==> src/rtl/turn_signal_input_conditioner.sv <==
// turn_signal_input_conditioner
//
// Front end for the turn-signal Moore FSM. Raw lever switches and the raw
// emergency push-button come straight from board pins. Each bit passes
// through a 2-flop synchronizer and is then debounced. The lever code is
// mapped onto the FSM's ADI input. Invalid codes are flagged. The momentary
// button is turned into a latched emergency level E by a small toggle FSM.
//
// Ports:
//   clk            board clock (50 MHz)
//   reset          asynchronous, active-high reset for every flop
//   lever_raw      raw lever pins: 00 off, 01 right, 10 left, 11 invalid
//   emerg_btn_raw  raw emergency push-button, 1 = pressed
//   ADI            conditioned lever code to the FSM
//   E              latched emergency request to the FSM
//   lever_invalid  high while the debounced lever reads 11
//   emerg_pulse    one-cycle strobe coincident with every E toggle
//
// Parameters:
//   DEBOUNCE_CYCLES  consecutive stable cycles needed to accept a new value
//                    (legal range 2 .. 2**CNT_W-1)
//   CNT_W            width of each debounce counter
//
// Optional build macro:
//   TURN_LEVER_HOLD_EN  when defined, an invalid lever code (11) keeps ADI
//                       at its last valid code instead of forcing 00.

module turn_signal_input_conditioner #(
    parameter int DEBOUNCE_CYCLES = 500000,
    parameter int CNT_W           = 20
) (
    input  logic       clk,
    input  logic       reset,
    input  logic [1:0] lever_raw,
    input  logic       emerg_btn_raw,
    output logic [1:0] ADI,
    output logic       E,
    output logic       lever_invalid,
    output logic       emerg_pulse
);

    // The edge that would raise a counter to DEBOUNCE_CYCLES-1 accepts the new
    // value instead. The change edge clears the counter and counts as the first
    // stable cycle. A value is therefore accepted after exactly DEBOUNCE_CYCLES
    // stable samples, and the counter never holds more than DEBOUNCE_CYCLES-2.
    localparam logic [CNT_W-1:0] ACCEPT_CNT = CNT_W'(DEBOUNCE_CYCLES - 2);

    typedef enum logic [1:0] {
        OFF_IDLE = 2'd0,
        ON_HELD  = 2'd1,
        ON_IDLE  = 2'd2,
        OFF_HELD = 2'd3
    } emerg_state_t;

    logic [1:0]       lev_s1_q, lev_s1_d;
    logic [1:0]       lev_s_q, lev_s_d;
    logic [1:0]       lev_prev_q, lev_prev_d;
    logic [1:0]       lev_db_q, lev_db_d;
    logic [CNT_W-1:0] lev_cnt_q, lev_cnt_d;

    logic             btn_s1_q, btn_s1_d;
    logic             btn_s_q, btn_s_d;
    logic             btn_prev_q, btn_prev_d;
    logic             btn_db_q, btn_db_d;
    logic [CNT_W-1:0] btn_cnt_q, btn_cnt_d;

    logic [1:0]       adi_q, adi_d;
    logic             lever_invalid_q, lever_invalid_d;

    emerg_state_t     state_q, state_d;
    logic             e_q, e_d;
    logic             emerg_pulse_q, emerg_pulse_d;

    // Two-stage synchronizer chains. The *_prev copies hold the previous
    // cycle's synchronized value so the debouncers can detect a fresh change.
    always_comb begin
        lev_s1_d   = lever_raw;
        lev_s_d    = lev_s1_q;
        lev_prev_d = lev_s_q;
        btn_s1_d   = emerg_btn_raw;
        btn_s_d    = btn_s1_q;
        btn_prev_d = btn_s_q;
    end

    // Lever debounce. The counter runs only while the synchronized code
    // differs from the accepted code and matches the previous cycle.
    // Otherwise it clears, so a glitch restarts the whole stability window.
    always_comb begin
        lev_db_d  = lev_db_q;
        lev_cnt_d = '0;
        if ((lev_s_q != lev_db_q) && (lev_s_q == lev_prev_q)) begin
            if (lev_cnt_q >= ACCEPT_CNT) begin
                lev_db_d = lev_s_q;
            end else begin
                lev_cnt_d = lev_cnt_q + CNT_W'(1);
            end
        end
    end

    // Button debounce. This uses the same rule as the lever and runs on its
    // own counter, so the two inputs never interact.
    always_comb begin
        btn_db_d  = btn_db_q;
        btn_cnt_d = '0;
        if ((btn_s_q != btn_db_q) && (btn_s_q == btn_prev_q)) begin
            if (btn_cnt_q >= ACCEPT_CNT) begin
                btn_db_d = btn_s_q;
            end else begin
                btn_cnt_d = btn_cnt_q + CNT_W'(1);
            end
        end
    end

    // Lever code mapping, registered one cycle after the debounced value.
    // adi_q only ever holds a valid code, so in hold mode it already
    // remembers the last valid lever position.
    always_comb begin
        adi_d           = lev_db_q;
        lever_invalid_d = 1'b0;
        if (lev_db_q == 2'b11) begin
            lever_invalid_d = 1'b1;
`ifdef TURN_LEVER_HOLD_EN
            adi_d = adi_q;
`else
            adi_d = 2'b00;
`endif
        end
    end

    // Emergency toggle FSM. Each debounced press flips E exactly once. The
    // HELD states wait for release, so a held button cannot re-toggle. E and
    // the strobe are registered so the FSM downstream sees clean levels.
    always_comb begin
        state_d       = state_q;
        e_d           = e_q;
        emerg_pulse_d = 1'b0;
        case (state_q)
            OFF_IDLE: begin
                if (btn_db_q) begin
                    state_d       = ON_HELD;
                    e_d           = 1'b1;
                    emerg_pulse_d = 1'b1;
                end
            end
            ON_HELD: begin
                if (!btn_db_q) begin
                    state_d = ON_IDLE;
                end
            end
            ON_IDLE: begin
                if (btn_db_q) begin
                    state_d       = OFF_HELD;
                    e_d           = 1'b0;
                    emerg_pulse_d = 1'b1;
                end
            end
            OFF_HELD: begin
                if (!btn_db_q) begin
                    state_d = OFF_IDLE;
                end
            end
            default: begin
                state_d = OFF_IDLE;
                e_d     = 1'b0;
            end
        endcase
    end

    // All state registers. Reset is asynchronous, so a reset in the middle of
    // a debounce window throws away any partial count immediately.
    always_ff @(posedge clk or posedge reset) begin
        if (reset) begin
            lev_s1_q        <= 2'b00;
            lev_s_q         <= 2'b00;
            lev_prev_q      <= 2'b00;
            lev_db_q        <= 2'b00;
            lev_cnt_q       <= '0;
            btn_s1_q        <= 1'b0;
            btn_s_q         <= 1'b0;
            btn_prev_q      <= 1'b0;
            btn_db_q        <= 1'b0;
            btn_cnt_q       <= '0;
            adi_q           <= 2'b00;
            lever_invalid_q <= 1'b0;
            state_q         <= OFF_IDLE;
            e_q             <= 1'b0;
            emerg_pulse_q   <= 1'b0;
        end else begin
            lev_s1_q        <= lev_s1_d;
            lev_s_q         <= lev_s_d;
            lev_prev_q      <= lev_prev_d;
            lev_db_q        <= lev_db_d;
            lev_cnt_q       <= lev_cnt_d;
            btn_s1_q        <= btn_s1_d;
            btn_s_q         <= btn_s_d;
            btn_prev_q      <= btn_prev_d;
            btn_db_q        <= btn_db_d;
            btn_cnt_q       <= btn_cnt_d;
            adi_q           <= adi_d;
            lever_invalid_q <= lever_invalid_d;
            state_q         <= state_d;
            e_q             <= e_d;
            emerg_pulse_q   <= emerg_pulse_d;
        end
    end

    assign ADI           = adi_q;
    assign E             = e_q;
    assign lever_invalid = lever_invalid_q;
    assign emerg_pulse   = emerg_pulse_q;

endmodule

==> config.mk <==
export PLATFORM = asap7
export DESIGN_NAME = turn_signal_input_conditioner
export DESIGN_NICKNAME = d
export VERILOG_FILES = /design/src/rtl/turn_signal_input_conditioner.sv
export SDC_FILE = /design/constraint.sdc
export NUM_CORES = 1
export LEC_CHECK = 0
export ABC_AREA = 1
export BUFFER_PORTS_ARGS = -buffer_cell BUFx2_ASAP7_75t_R
export CORE_ASPECT_RATIO = 0.7
export CORE_MARGIN = 2
export CORE_UTILIZATION = 55
export CORNER = TC
export CTS_BUF_LIST = BUFx8_ASAP7_75t_R
export DETAILED_ROUTE_END_ITERATION = 10
export PLACE_DENSITY = 0.74
export SLEW_MARGIN = 20
export SYNTH_ARGS = -nofsm -noshare
export SYNTH_HDL_FRONTEND = slang
export SYNTH_SLANG_ARGS = --single-unit
==> constraint.sdc <==
# times in ps, capacitances in fF
create_clock -name clk -period 460 [get_ports clk]
set_input_delay 92 -clock clk [delete_from_list [all_inputs] [get_ports clk]]
set_output_delay 92 -clock clk [all_outputs]
set_load 2 [all_outputs]
[Word level (Yosys, flattened, before mapping)]
Cells that the tools add are included.
Cells by class
  equality and inequality tests: 12
  mux-type cells: 16
  $add $sub $neg: 2
  reductions and logical operators: 9
  order comparisons: 2
Operator list (number)
  $mux W20: 4
  $add A20 B1 Y20 const B: 2
  $ge A20 B19 Y1 const B: 2
  $mux W2: 5
  $ne A2 B2 Y1 const B: 4
  $pmux W2 S4: 1
  $eq A2 B2 Y1 const B: 3
  $mux W1: 5
  $reduce_and A2 Y1: 2
  $reduce_and A4 Y1: 1
  $reduce_and A3 Y1: 1
  $eq A2 B1 Y1 const B: 1
  $eq A2 B2 Y1: 1
  $logic_and A1 B1 Y1: 2
  $logic_not A2 Y1: 1
  $ne A2 B2 Y1: 1
  $pmux W1 S2: 1
  $reduce_bool A2 Y1: 1
  $reduce_or A2 Y1: 1
  $eq A1 B1 Y1: 1
  $ne A1 B1 Y1: 1
Storage, ports and cells
  flip-flop bits (word level): 59
  word-level logic and storage cells: 56
  output and inout bits: 5
  input port bits: 5

[Depth between registers and ports, before layout]
Gate-level depths: netlist of run 1.
  depth after elaboration: 3
  mapped depth: 9

[Least setup slack after synthesis of run 1]
No wires, ideal clock.
  path kind: reg2reg
  start point: reg lev_cnt_q[15]
  end point: reg lev_cnt_q[16]
  clock period less this slack: 262.5 ps
  setup slack: 197.5 ps
  required time: 436.3 ps
  arrival time: 238.8 ps
  cell stages (with the launch flop): 8
  library setup time: 23.7 ps
  cell sequence: DFFASRHQNx1 > NOR2x2 > NAND3x2 > NOR2x2 > OAI21x1 > NAND3x2 > BUFx12f > AOI21x1
On the way
  longest elaborated chain between the ends: 3
Ends and longest elaborated chain
  start: declaration: RTL line 59  | logic [CNT_W-1:0] lev_cnt_q, lev_cnt_d;
  start signal: assignment: RTL line 193  | lev_cnt_q <= lev_cnt_d;
  $add A20 B1 Y20 / $ge A20 B19 Y1 (equally long branches): RTL line 95, 92
  $mux W20 *: RTL line 92  | if (lev_cnt_q >= ACCEPT_CNT) begin
  $mux W20 *: RTL line 91  | if ((lev_s_q != lev_db_q) && (lev_s_q == lev_prev_q)) begin
  via lev_cnt_d[16]: RTL line 59
Mark *: on every way through the listed nets, which the timed path passes. The rest lies on a longest branch.
A chain may end at the register's enable or synchronous reset.

[Worst setup path after layout of run 1]
  start point: reg lev_cnt_q[7]
  end point: reg lev_cnt_q[11]
Same word-level chain as after synthesis.

==> results.py, run 1 <==
metrics = {
    "die": {
        "chipHeight_um": 12.1,
        "die_width_um": 15.6,
        "floorplan.initialDensity_pct": 57.5,
        "die_area_um2": 190,
        "design.portCount": 10,
        "core_area_um2": 90.5,
        "floorplan.rows": 29,
    },
    "clock_network": {
        "tritoncts_num_sinks": 57,
        "path_clk_slew_ps": 14,
        "clk_path_buf_depth": 2,
        "cts-htree-levels": 3,
        "clk-insertion-delay-late_ps": 52,
        "cts_resized": 0,
        "cts_hold_buf": 0,
        "cts_root_buf": "BUFx8",
        "cts_post_setup_buffers_inserted": 0,
        "tritoncts_clock_tree": "built",
        "cts-buffers-inserted": 9,
    },
    "timing": {
        "period_share_pct": 65.3,
        "final.setup.tns_ps": 0,
        "relSlewSlack_pct": 47.5,
        "timing.final.hold_violations": 0,
        "max_slew.worst_pin.slew_ps": 168,
        "rsz0062_at_grt": "no",
        "worst_hold_slack_ps": 41.0,
        "fmax_ghz": 3.33,
        "period_minus_slack_ps": 300,
        "slew_viols_final": 0,
        "setup_violations": 0,
        "fin_skew_ps": 2.92,
    },
    "place": {
        "routabilityCongestion": 0.536,
        "placement.io_buffers": 9,
        "numPlacedInstances": 450,
        "dp_hpwl_um": 524,
        "dpl_cell_area_um2": 55.4,
    },
    "power_and_ir_drop": {
        "sw_ratio_pct": 28.9,
        "ir_drop_uv": 1710,
        "pwr_density_cell_mw_per_mm2": 4450,
        "p_switching_uw": 75.2,
        "combPwrFrac_pct": 7.9,
        "p_int_uw": 185,
        "power.clock.fraction_pct": 57.6,
        "pwr-share-seq_pct": 34.6,
        "total_leakage_power_uw": 0.0386,
    },
    "global_routing": {
        "grtUsageTotal_pct": 4.91,
        "grt_pass1_wl_mm": 1.22,
        "first_global_vias": 2557,
        "grt_max_degree": 58,
        "grt_overflow": 0,
    },
    "setup_path": {
        "worstPathArrival_ps": 343,
        "cp-startpoint": "lev_cnt_q[7]",
        "worst_ep_required_time_ps": 503,
        "critPathMaxFanout": 19,
        "cp-end-kind": "flip-flop",
        "timing_worst_setup_path_type": "flip-flop to flip-flop",
        "critical_path.reg2reg.startpoint": "lev_cnt_q[7]",
        "worst_setup_path_start_kind": "flip-flop",
    },
    "synthesis": {
        "yosys_warnings": 1,
        "register_bit_total_from_synthesis": 57,
        "syn_area_um2": 52.0,
        "syn_area_per_cell_um2": 0.155,
        "post_synthesis_cell_type_count": 26,
        "sequential_element_share_of_the_synthesized_area_pct": 41.5,
        "synthesis.instances": 335,
    },
    "drt": {
        "drt_first_pass_iters": 3,
        "drt-vias-per-instance": 5.98,
        "total_drc_errors_in_the_routed_layout": 0,
        "detail_route.wl_per_cell_um": 1.53,
        "drt_iter0_markers": 58,
        "drt.antenna.violating_nets": 0,
        "final_wirelength_um": 716,
        "detailed_route_via_count": 2797,
    },
    "hold_path": {
        "holdCritPathClass": "input port to flip-flop",
        "hold_path.startpoint": "emerg_btn_raw",
    },
    "final_layout": {
        "insertedDiodeCount": 0,
        "most-common-layout-cells": "DFFASRHQNx1 (57), TIEHIx1 (57), INVx1 (51)",
        "fillers": 462,
        "finish.net_count": 410,
        "fin_area_um2": 58.4,
        "layoutNonFillerInstCount": 468,
        "areaGrowthSynthToFinish_pct": 12.2,
        "post_route_cells_drive_above_1_share_pct": 25.4,
    },
    "job": {
        "cap_violations": 0,
    },
    "run_status": {
        "outcome": "completed",
    },
}
cells by family (layout without fill, tap and decap cells):
logic type | count (synthesis) | count (layout) | share of synthesized area (%)
flops | 57 | 57 | 41.5
simple gates | 148 | 148 | 35.3
compound gates | 40 | 40 | 8.60
xor+xnor | 21 | 21 | 6.47
other cells | 1 | 57 | 0.0841
buf+inv | 68 | 87 | 8.02
final cells by class:
type / count / area [µm²] / share of cell area, %
clock buffer: 12 / 2.10 / 3.60
clock inverter: 4 / 0.306 / 0.524
inverter: 60 / 2.78 / 4.77
multi-input combinational: 209 / 26.2 / 44.9
sequential: 57 / 21.6 / 37.0
tap: 58 / 1.69 / 2.90
tie: 57 / 2.49 / 4.27
timing repair buffer: 11 / 1.21 / 2.07
registers in the layout, summed over array words and instances, names as in the netlist:
register	flops
lev_s1_q	2
emerg_pulse	1
lev_db_q	2
lev_prev_q	2
lev_cnt_q	19
btn_db_q	1
btn_cnt_q	19
state_q	2
lever_invalid	1
btn_prev_q	1
btn_s1_q	1
btn_prev_d	1
lev_prev_d	2
ADI	2
E	1
critical path: stages, from the launching register on:
cell	delay (ps)
DFFASRHQNx1	75
INVx1	31
NOR2x1	24
AOI21x1	17
OAI21x1	22
NAND3x2	78
NOR2x1	33
path summary, 6_finish.rpt:
path | to | slack, ps | cells after the start
setup / recovery | lev_cnt_q[11] | 160 | 6
hold / removal | btn_s1_q | 41 | 1
setup reg to reg | lev_cnt_q[11] | 160 | 6
hold reg to reg | btn_prev_d | 45 | 1
max in group asynchronous | btn_cnt_q[3] | 329 | 3
min in group asynchronous | emerg_pulse | 56 | 2
routing by layer:
layer	vias up	GRT usage, %	routed length [µm]	share of wire (%)
M7	-	0	0	0
M4	13	2.10	43	6.0
M3	69	8.24	321	45
M6	0	0	0	0
M5	0	1.29	10	1.4
M1	1106	-	-	-
M2	1609	12.6	340	47
cell usage after synthesis:
cell type    number  share of area, %
OAI21x1          14               3.1
TIEHIx1           1             0.084
NAND2x1          19               3.2
XNOR2x2           3              0.92
AO21x1            6               1.0
NAND3x1          15               4.6
INVx2             7              0.78
BUFx6f            6               1.7
BUFx12f           2               1.0
INVx4             1              0.17
NOR2x2           23               6.4
NOR3x2            2               1.1
AND2x4            1              0.28
OA21x2            2              0.39
DFFASRHQNx1      57                42
AND2x2            9               1.5
NOR2x1           43               7.2
NAND3x2           7               3.9
INVx1            52               4.4
AOI21x1          17               3.8
NOR3x1           12               3.7
AND3x1           12               2.0
XOR2x2           18               5.5
NAND2x2           3              0.84
OR4x1             2              0.39
AO22x1            1              0.25
power groups by stage:
| stage | registers (µW) | clock network [µW] | logic [µW] |
|---|---|---|---|
| detailed placement | 91.8 | 0 | 18.8 |
| global placement | 91.8 | 0 | 18.6 |
| global route | 89.9 | 158 | 21.7 |
| finish | 89.9 | 150 | 20.4 |
| floorplan | 91.6 | 0 | 18.7 |
| CTS | 89.9 | 152 | 18.9 |
through the flow:
step	util [%]	total power (µW)	setup slack, ps
3_5_place_dp	61.3	111	162
4_1_cts	63.9	261	162
3_3_place_gp	61.3	110	170
5_1_grt	64.5	269	147
2_1_floorplan	-	110	197
6_report	64.5	260	160
Power figures use the tool's default switching activity.
==> run 2: changes to the inputs <==
--- a/config.mk
+++ b/config.mk
@@ -5,7 +5,7 @@
 export SDC_FILE = /design/constraint.sdc
 export NUM_CORES = 1
 export LEC_CHECK = 0
-export ABC_AREA = 1
+export ABC_AREA = 0
 export BUFFER_PORTS_ARGS = -buffer_cell BUFx2_ASAP7_75t_R
 export CORE_ASPECT_RATIO = 0.7
 export CORE_MARGIN = 2
==> constraint.sdc (replaced) <==
# times in ps, capacitances in fF
create_clock -name clk -period 300 [get_ports clk]
set_input_delay 60 -clock clk [delete_from_list [all_inputs] [get_ports clk]]
set_output_delay 60 -clock clk [all_outputs]
set_load 2 [all_outputs]
==> run 2 against run 1 <==
  * The flow now finishes with violations (setup timing)
  * Total power rose by 45%
  * Sequential power rose by 51%
  * Clock power rose by 45%
  * Worst hold slack got worse by 31 ps
  * Clock-buffer cell count fell by 1
  * Utilization rose by 4.7 points
  * Maximum frequency fell by 5.2%
  * Die area fell by 20%
  * Critical path type unchanged
  * Critical endpoint is now lev_cnt_q[15]
==> results.py, run 2 <==
metrics = {
    "hold_path": {
        "min_to": "btn_s1_q",
        "hold_path.startpoint": "emerg_btn_raw",
        "whs_path_depth": 1,
        "holdCritPathClass": "input port to flip-flop",
    },
    "drt": {
        "detail_route.wl_per_cell_um": 1.52,
        "m3RoutedLength_um": 256,
        "final_wirelength_um": 569,
        "total_drc_errors_in_the_routed_layout": 0,
        "m4_length_um": 52,
        "drt_iter0_markers": 101,
        "detail_route.wirelength.m2_um": 248,
        "drt.antenna.violating_nets": 0,
        "detailed_route_via_count": 2385,
        "drt_first_pass_iters": 2,
        "drt-vias-per-instance": 6.36,
    },
    "run_status": {
        "outcome": "complete, but fails checks",
        "violations_in_the_final_reports": "setup timing",
    },
    "clock_network": {
        "clk_path_buf_depth": 2,
        "clk-insertion-delay-late_ps": 52,
        "tritoncts_num_sinks": 57,
        "tritoncts_clock_tree": "built",
        "cts_root_buf": "BUFx8",
        "cts-buffers-inserted": 9,
        "cts-htree-levels": 3,
        "path_clk_slew_ps": 14,
        "cts_hold_buf": 0,
    },
    "timing": {
        "fin_skew_ps": 2.71,
        "timing.final.hold_violations": 0,
        "relSlewSlack_pct": 65.5,
        "period_share_pct": 106,
        "setup_slack_ps": -16.7,
        "rsz0062_at_grt": "yes",
        "slew_viols_final": 0,
        "fmax_ghz": 3.16,
        "max_slew.worst_pin.slew_ps": 111,
        "period_minus_slack_ps": 317,
        "worst_hold_slack_ps": 9.69,
        "setup_violations": 3,
    },
    "synthesis": {
        "synthesis.instances": 229,
        "sequential_element_share_of_the_synthesized_area_pct": 57.5,
        "register_bit_total_from_synthesis": 57,
        "syn_area_per_cell_um2": 0.164,
        "synth_simple_gate_area_share_pct": 28.0,
        "synth_xor_xnor_area_share_pct": 5.12,
        "yosys.area.top_type_share_pct": 57.5,
        "synthTopCellsByArea": "DFFASRHQNx1 (57%), AND3x1 (7.2%), NAND2x1 (5.8%)",
        "synth_comb_area_leader": "simple AND/OR/NAND/NOR gates",
        "syn_area_um2": 37.6,
        "asyncSetResetFlopFracSynth_pct": 100,
        "compound_gate_fraction_of_synth_area_pct": 6.32,
        "yosysTopAreaCell": "DFFASRHQNx1",
        "synth_common_cells": "DFFASRHQNx1 (57), AND3x1 (31), NAND2x1 (25)",
        "post-synth-top-count-cell": "DFFASRHQNx1",
        "yosys_warnings": 1,
        "post_synthesis_cell_type_count": 24,
        "postSynth.topFlopCell": "DFFASRHQNx1",
        "synthAdderAreaFrac_pct": 0,
    },
    "die": {
        "floorplan.rows": 25,
        "design.portCount": 10,
        "chipHeight_um": 10.9,
        "die_area_um2": 152,
        "die_width_um": 13.9,
        "core_area_um2": 66.3,
        "floorplan.initialDensity_pct": 56.7,
    },
    "global_routing": {
        "grt_overflow": 0,
        "grtUsageTotal_pct": 4.80,
        "first_global_vias": 2147,
        "grt_max_degree": 58,
        "grt_pass1_wl_um": 966,
    },
    "power_and_ir_drop": {
        "ir_drop_uv": 4030,
        "pwr_density_cell_mw_per_mm2": 8190,
        "total_leakage_power_uw": 0.0333,
    },
    "final_layout": {
        "post_route_cells_drive_above_1_share_pct": 28.0,
        "multi_input_comb_area_um2": 14.8,
        "largestRegisters": "btn_cnt_q (19), lev_cnt_q (19)",
        "finish.net_count": 325,
        "areaGrowthSynthToFinish_pct": 22.1,
        "fillers": 343,
        "layoutNonFillerInstCount": 375,
        "insertedDiodeCount": 0,
        "most-common-layout-cells": "DFFASRHQNx1 (57), TIEHIx1 (57), AND3x1 (31)",
        "register_area_um2": 21.6,
    },
    "place": {
        "placement.io_buffers": 9,
        "routabilityCongestion": 0.551,
        "pre_cts_ws_ps": -15.7,
        "numPlacedInstances": 357,
        "dp_hpwl_um": 394,
    },
    "job": {
        "cap_violations": 0,
    },
    "setup_path": {
        "worst_ep_required_time_ps": 334,
        "worstPathArrival_ps": 351,
        "r2r.worst_path.cells": 5,
        "worstReg2RegEnd": "lev_cnt_q[15]",
        "critPathMaxFanout": 8,
        "worst_setup_path_start_kind": "flip-flop",
        "rrSetupSlack_ps": -17,
        "critical_path.reg2reg.startpoint": "lev_cnt_q[1]",
        "cp-end-kind": "flip-flop",
        "timing_worst_setup_path_type": "flip-flop to flip-flop",
    },
}
[run 2: cell types whose count changed in the layout (fill, tap and decap cells not counted), moves of 15 or more]
cell,previous run,this run
NOR2x1,43,4
INVx1,51,16
NOR2x2,23,0
AND3x1,12,31
BUFx3,0,19
AOI21x1,17,0
NAND3x1,15,0
OR3x1,0,15
[run 2: critical path: stages (launching register included)]
cell	delay, ps
DFFASRHQNx1	60
OR5x1	61
OR5x2	72
OR4x1	49
XOR2x2	38
AND2x4	18
[run 2: timing repair]
item | 4_1_cts | 5_1_grt
pin swaps | 0 | 3
resized for setup | 0 | 1
endpoints found under the setup margin | 4 | 7
setup buffers | 0 | 2
hold endpoints to repair | 0 | 0
[run 2: cells by family (layout without fill, tap and decap cells)]
logic type      after synthesis  after routing
simple gates                116            116
compound gates               21             21
other cells                   1             57
flops                        57             57
buf+inv                      22             62
xor+xnor                     12             12
[run 2: how the worst max path moves through the flow]
stage                            start             to  slack, ps  cells after the start
final                     lev_cnt_q[1]  lev_cnt_q[15]        -17                      5
after global placement    lev_cnt_q[2]  lev_cnt_q[15]        -12                      5
after global routing      lev_cnt_q[0]  lev_cnt_q[15]        -22                      5
after CTS                 lev_cnt_q[2]  lev_cnt_q[15]        -19                      5
after floorplan           lev_cnt_q[0]  lev_cnt_q[15]        -17                      6
after detailed placement  lev_cnt_q[2]  lev_cnt_q[15]        -16                      5
[run 2: final cells by class]
type	instances	share of cell area, %
flip-flops and latches	57	47.1
multi-input cells	149	32.3
tie cells	57	5.43
repair buffers	29	5.37
clock buffers	11	4.19
well taps	50	3.18
inverters	17	1.65
clock inverters	5	0.762
[run 2: report_power, final]
| part | switching (µW) | leakage [µW] | internal, µW |
|---|---|---|---|
| combinational | 16.1 | 0.0219 | 6.81 |
| sequential | 1.70 | 0.00837 | 134 |
| clock | 87.8 | 0.00298 | 129 |
| total | 106 | 0.0333 | 270 |
[run 2: metrics by stage]
step	setup TNS [ps]	area [µm²]	utilization, %	total power (µW)
2_1_floorplan	-45.5	40.1	-	157
3_3_place_gp	-20.6	43.4	65.5	161
3_5_place_dp	-35.6	43.4	65.5	161
4_1_cts	-38.8	45.7	68.9	379
5_1_grt	-66.1	45.9	69.2	389
6_report	-33.8	45.9	69.2	376
[run 2: per-layer routing]
layer,share of wire [%],vias up,track usage (%)
M1,-,902,-
M2,44,1353,11.8
M3,45,119,7.99
M4,9.1,11,2.44
M5,1.9,0,1.54
M6,0,0,0
M7,0,-,0
==> run 3: changes to the inputs <==
--- a/config.mk
+++ b/config.mk
@@ -8,7 +8,6 @@
 export ABC_AREA = 0
 export BUFFER_PORTS_ARGS = -buffer_cell BUFx2_ASAP7_75t_R
 export CORE_ASPECT_RATIO = 0.7
-export CORE_MARGIN = 2
 export CORE_UTILIZATION = 55
 export CORNER = TC
 export CTS_BUF_LIST = BUFx8_ASAP7_75t_R
==> run 3 against run 2 <==
  * The run still ends with setup timing unresolved
  * Routed wire length down 5.1%
  * Critical path depth is the same
  * Combinational power is 2% lower
  * Global-route usage grew 2.1 points
  * Largest power group unchanged
==> results.py, run 3 (synthesized netlist as in run 2, its figures left out) <==
metrics = {
    "final_layout": {
        "largestRegisters": "btn_cnt_q (19), lev_cnt_q (19)",
        "post_route_cells_drive_above_1_share_pct": 29.3,
        "most-common-layout-cells": "DFFASRHQNx1 (57), TIEHIx1 (57), AND3x1 (31)",
        "areaGrowthSynthToFinish_pct": 23.2,
        "insertedDiodeCount": 0,
        "finish.net_count": 331,
        "final_core_utilization_pct": 69.8,
        "layoutNonFillerInstCount": 381,
    },
    "setup_path": {
        "cp_slowest_stage_delay_ps": 71,
        "critical_path.reg2reg.startpoint": "lev_cnt_q[1]",
        "rrSetupSlack_ps": -13,
        "worstPathArrival_ps": 347,
        "timing_worst_setup_path_type": "flip-flop to flip-flop",
        "worst_setup_path_start_kind": "flip-flop",
        "worstPathBufferInverterCount": 0,
        "worstReg2RegEnd": "lev_cnt_q[15]",
        "critPathMaxFanout": 8,
        "crit_path_cell_trace": "OR5x1 > OR5x2 > OR4x1 > XOR2x2 > AND2x4",
        "r2r.worst_path.cells": 5,
        "worst_ep_required_time_ps": 334,
        "critical_path.slowest_cell": "OR5x2",
        "cp-end-kind": "flip-flop",
        "critical_path.top_delay_family": "simple AND/OR/NAND/NOR gates",
    },
    "timing": {
        "final.setup.tns_ps": -24.4,
        "slew_viols_final": 0,
        "setup_slack_ps": -13.4,
        "period_share_pct": 104,
        "timing.final.hold_violations": 0,
        "rsz0062_at_grt": "yes",
        "relSlewSlack_pct": 72.6,
        "period_minus_slack_ps": 313,
        "fmax_ghz": 3.19,
        "max_slew.worst_pin.slew_ps": 87.8,
        "fin_skew_ps": 2.94,
        "setup_violations": 3,
    },
    "clock_network": {
        "cts_hold_buf": 0,
        "tritoncts_num_sinks": 57,
        "clk_path_buf_depth": 2,
        "path_clk_slew_ps": 14,
        "clk-insertion-delay-late_ps": 52,
        "cts-htree-levels": 3,
        "cts_root_buf": "BUFx8",
        "tritoncts_clock_tree": "built",
        "cts-buffers-inserted": 9,
    },
    "place": {
        "placement.io_buffers": 9,
        "numPlacedInstances": 359,
        "routabilityCongestion": 0.532,
        "dp_hpwl_um": 390,
    },
    "run_status": {
        "violations_in_the_final_reports": "setup timing",
        "outcome": "complete, but fails checks",
    },
    "die": {
        "die_width_um": 11.9,
        "design.portCount": 10,
        "die_area_um2": 106,
        "chipHeight_um": 8.92,
        "floorplan.rows": 25,
        "core_area_um2": 66.3,
        "floorplan.initialDensity_pct": 56.7,
    },
    "drt": {
        "detailed_route_via_count": 2353,
        "drt_first_pass_iters": 4,
        "detail_route.wl_per_cell_um": 1.42,
        "drt_iter0_markers": 48,
        "total_drc_errors_in_the_routed_layout": 0,
        "drt-vias-per-instance": 6.18,
        "final_wirelength_um": 540,
        "drt.antenna.violating_nets": 0,
    },
    "global_routing": {
        "first_global_vias": 2052,
        "grtUsageTotal_pct": 6.86,
        "grt_overflow": 0,
        "grt_max_degree": 39,
        "grt_pass1_wl_um": 923,
    },
    "power_and_ir_drop": {
        "pwr_density_cell_mw_per_mm2": 7910,
        "total_power_uw": 366,
        "ir_drop_uv": 2830,
        "total_leakage_power_uw": 0.0344,
    },
    "hold_path": {
        "whs_path_depth": 1,
        "holdCritPathClass": "input port to flip-flop",
        "min_to": "btn_s1_q",
        "hold_path.startpoint": "emerg_btn_raw",
    },
    "job": {
        "cap_violations": 0,
    },
}
==> run 3: changes by cell type in the layout (fill, tap and decap cells not counted) <==
cell,before,now
BUFx3,19,25
BUFx8,11,10
INVx1,16,17
INVx3,4,3
INVx4,0,1
OR3x1,15,14
OR3x2,0,1
==> run 3: where the power goes <==
part | total (µW) | leakage [µW] | switching [µW] | internal, µW
Combinational | 22.5 | 0.0232 | 15.7 | 6.79
Clock | 208 | 0.00280 | 88.6 | 119
Sequential | 136 | 0.00837 | 1.66 | 134
==> run 3: metrics by stage <==
| step | cell area (µm²) | hold slack (ps) | worst slack (ps) |
|---|---|---|---|
| after floorplan | 40.1 | 46.6 | -16.7 |
| after global placement | 43.6 | 46.7 | -11.6 |
| after detailed placement | 43.6 | 47.2 | -12.9 |
| after CTS | 45.9 | 9.11 | -16.5 |
| after global routing | 46.3 | 7.31 | -19.8 |
| final | 46.3 | 9.91 | -13.4 |
==> run 3: what timing repair did <==
| action | 4_1_cts | 5_1_grt |
|---|---|---|
| resized for setup | 0 | 2 |
| pin swaps | 0 | 5 |
| endpoints found under the setup margin | 4 | 7 |
| setup buffers | 1 | 5 |
==> run 3: cell type report <==
cell class / count / area [µm²]
clock buffer: 10 / 1.75
clock inverter: 6 / 0.408
fill: 352 / 20.0
inverter: 17 / 0.758
multi-input combinational: 149 / 14.9
sequential: 57 / 21.6
tap: 50 / 1.46
tie: 57 / 2.49
timing repair buffer: 35 / 2.99
==> run 3: worst max-delay path by stage <==
stage            startpoint       endpoint  slack, ps  depth (start not counted)
3_3_place_gp   lev_cnt_q[2]  lev_cnt_q[15]        -12                          5
5_1_grt        lev_cnt_q[1]  lev_cnt_q[15]        -20                          5
3_5_place_dp   lev_cnt_q[2]  lev_cnt_q[15]        -13                          5
6_report       lev_cnt_q[1]  lev_cnt_q[15]        -13                          5
4_1_cts        lev_cnt_q[2]  lev_cnt_q[15]        -16                          5
2_1_floorplan  lev_cnt_q[0]  lev_cnt_q[15]        -17                          6
==> run 3: routing by layer <==
metal / routed length, µm / vias up / global-route usage [%]
M7: 0 / - / 0
M6: 0 / 0 / 0
M5: 10 / 0 / 2.27
M4: 54 / 11 / 2.54
M3: 235 / 116 / 11.1
M2: 239 / 1312 / 18.3
M1: - / 914 / -
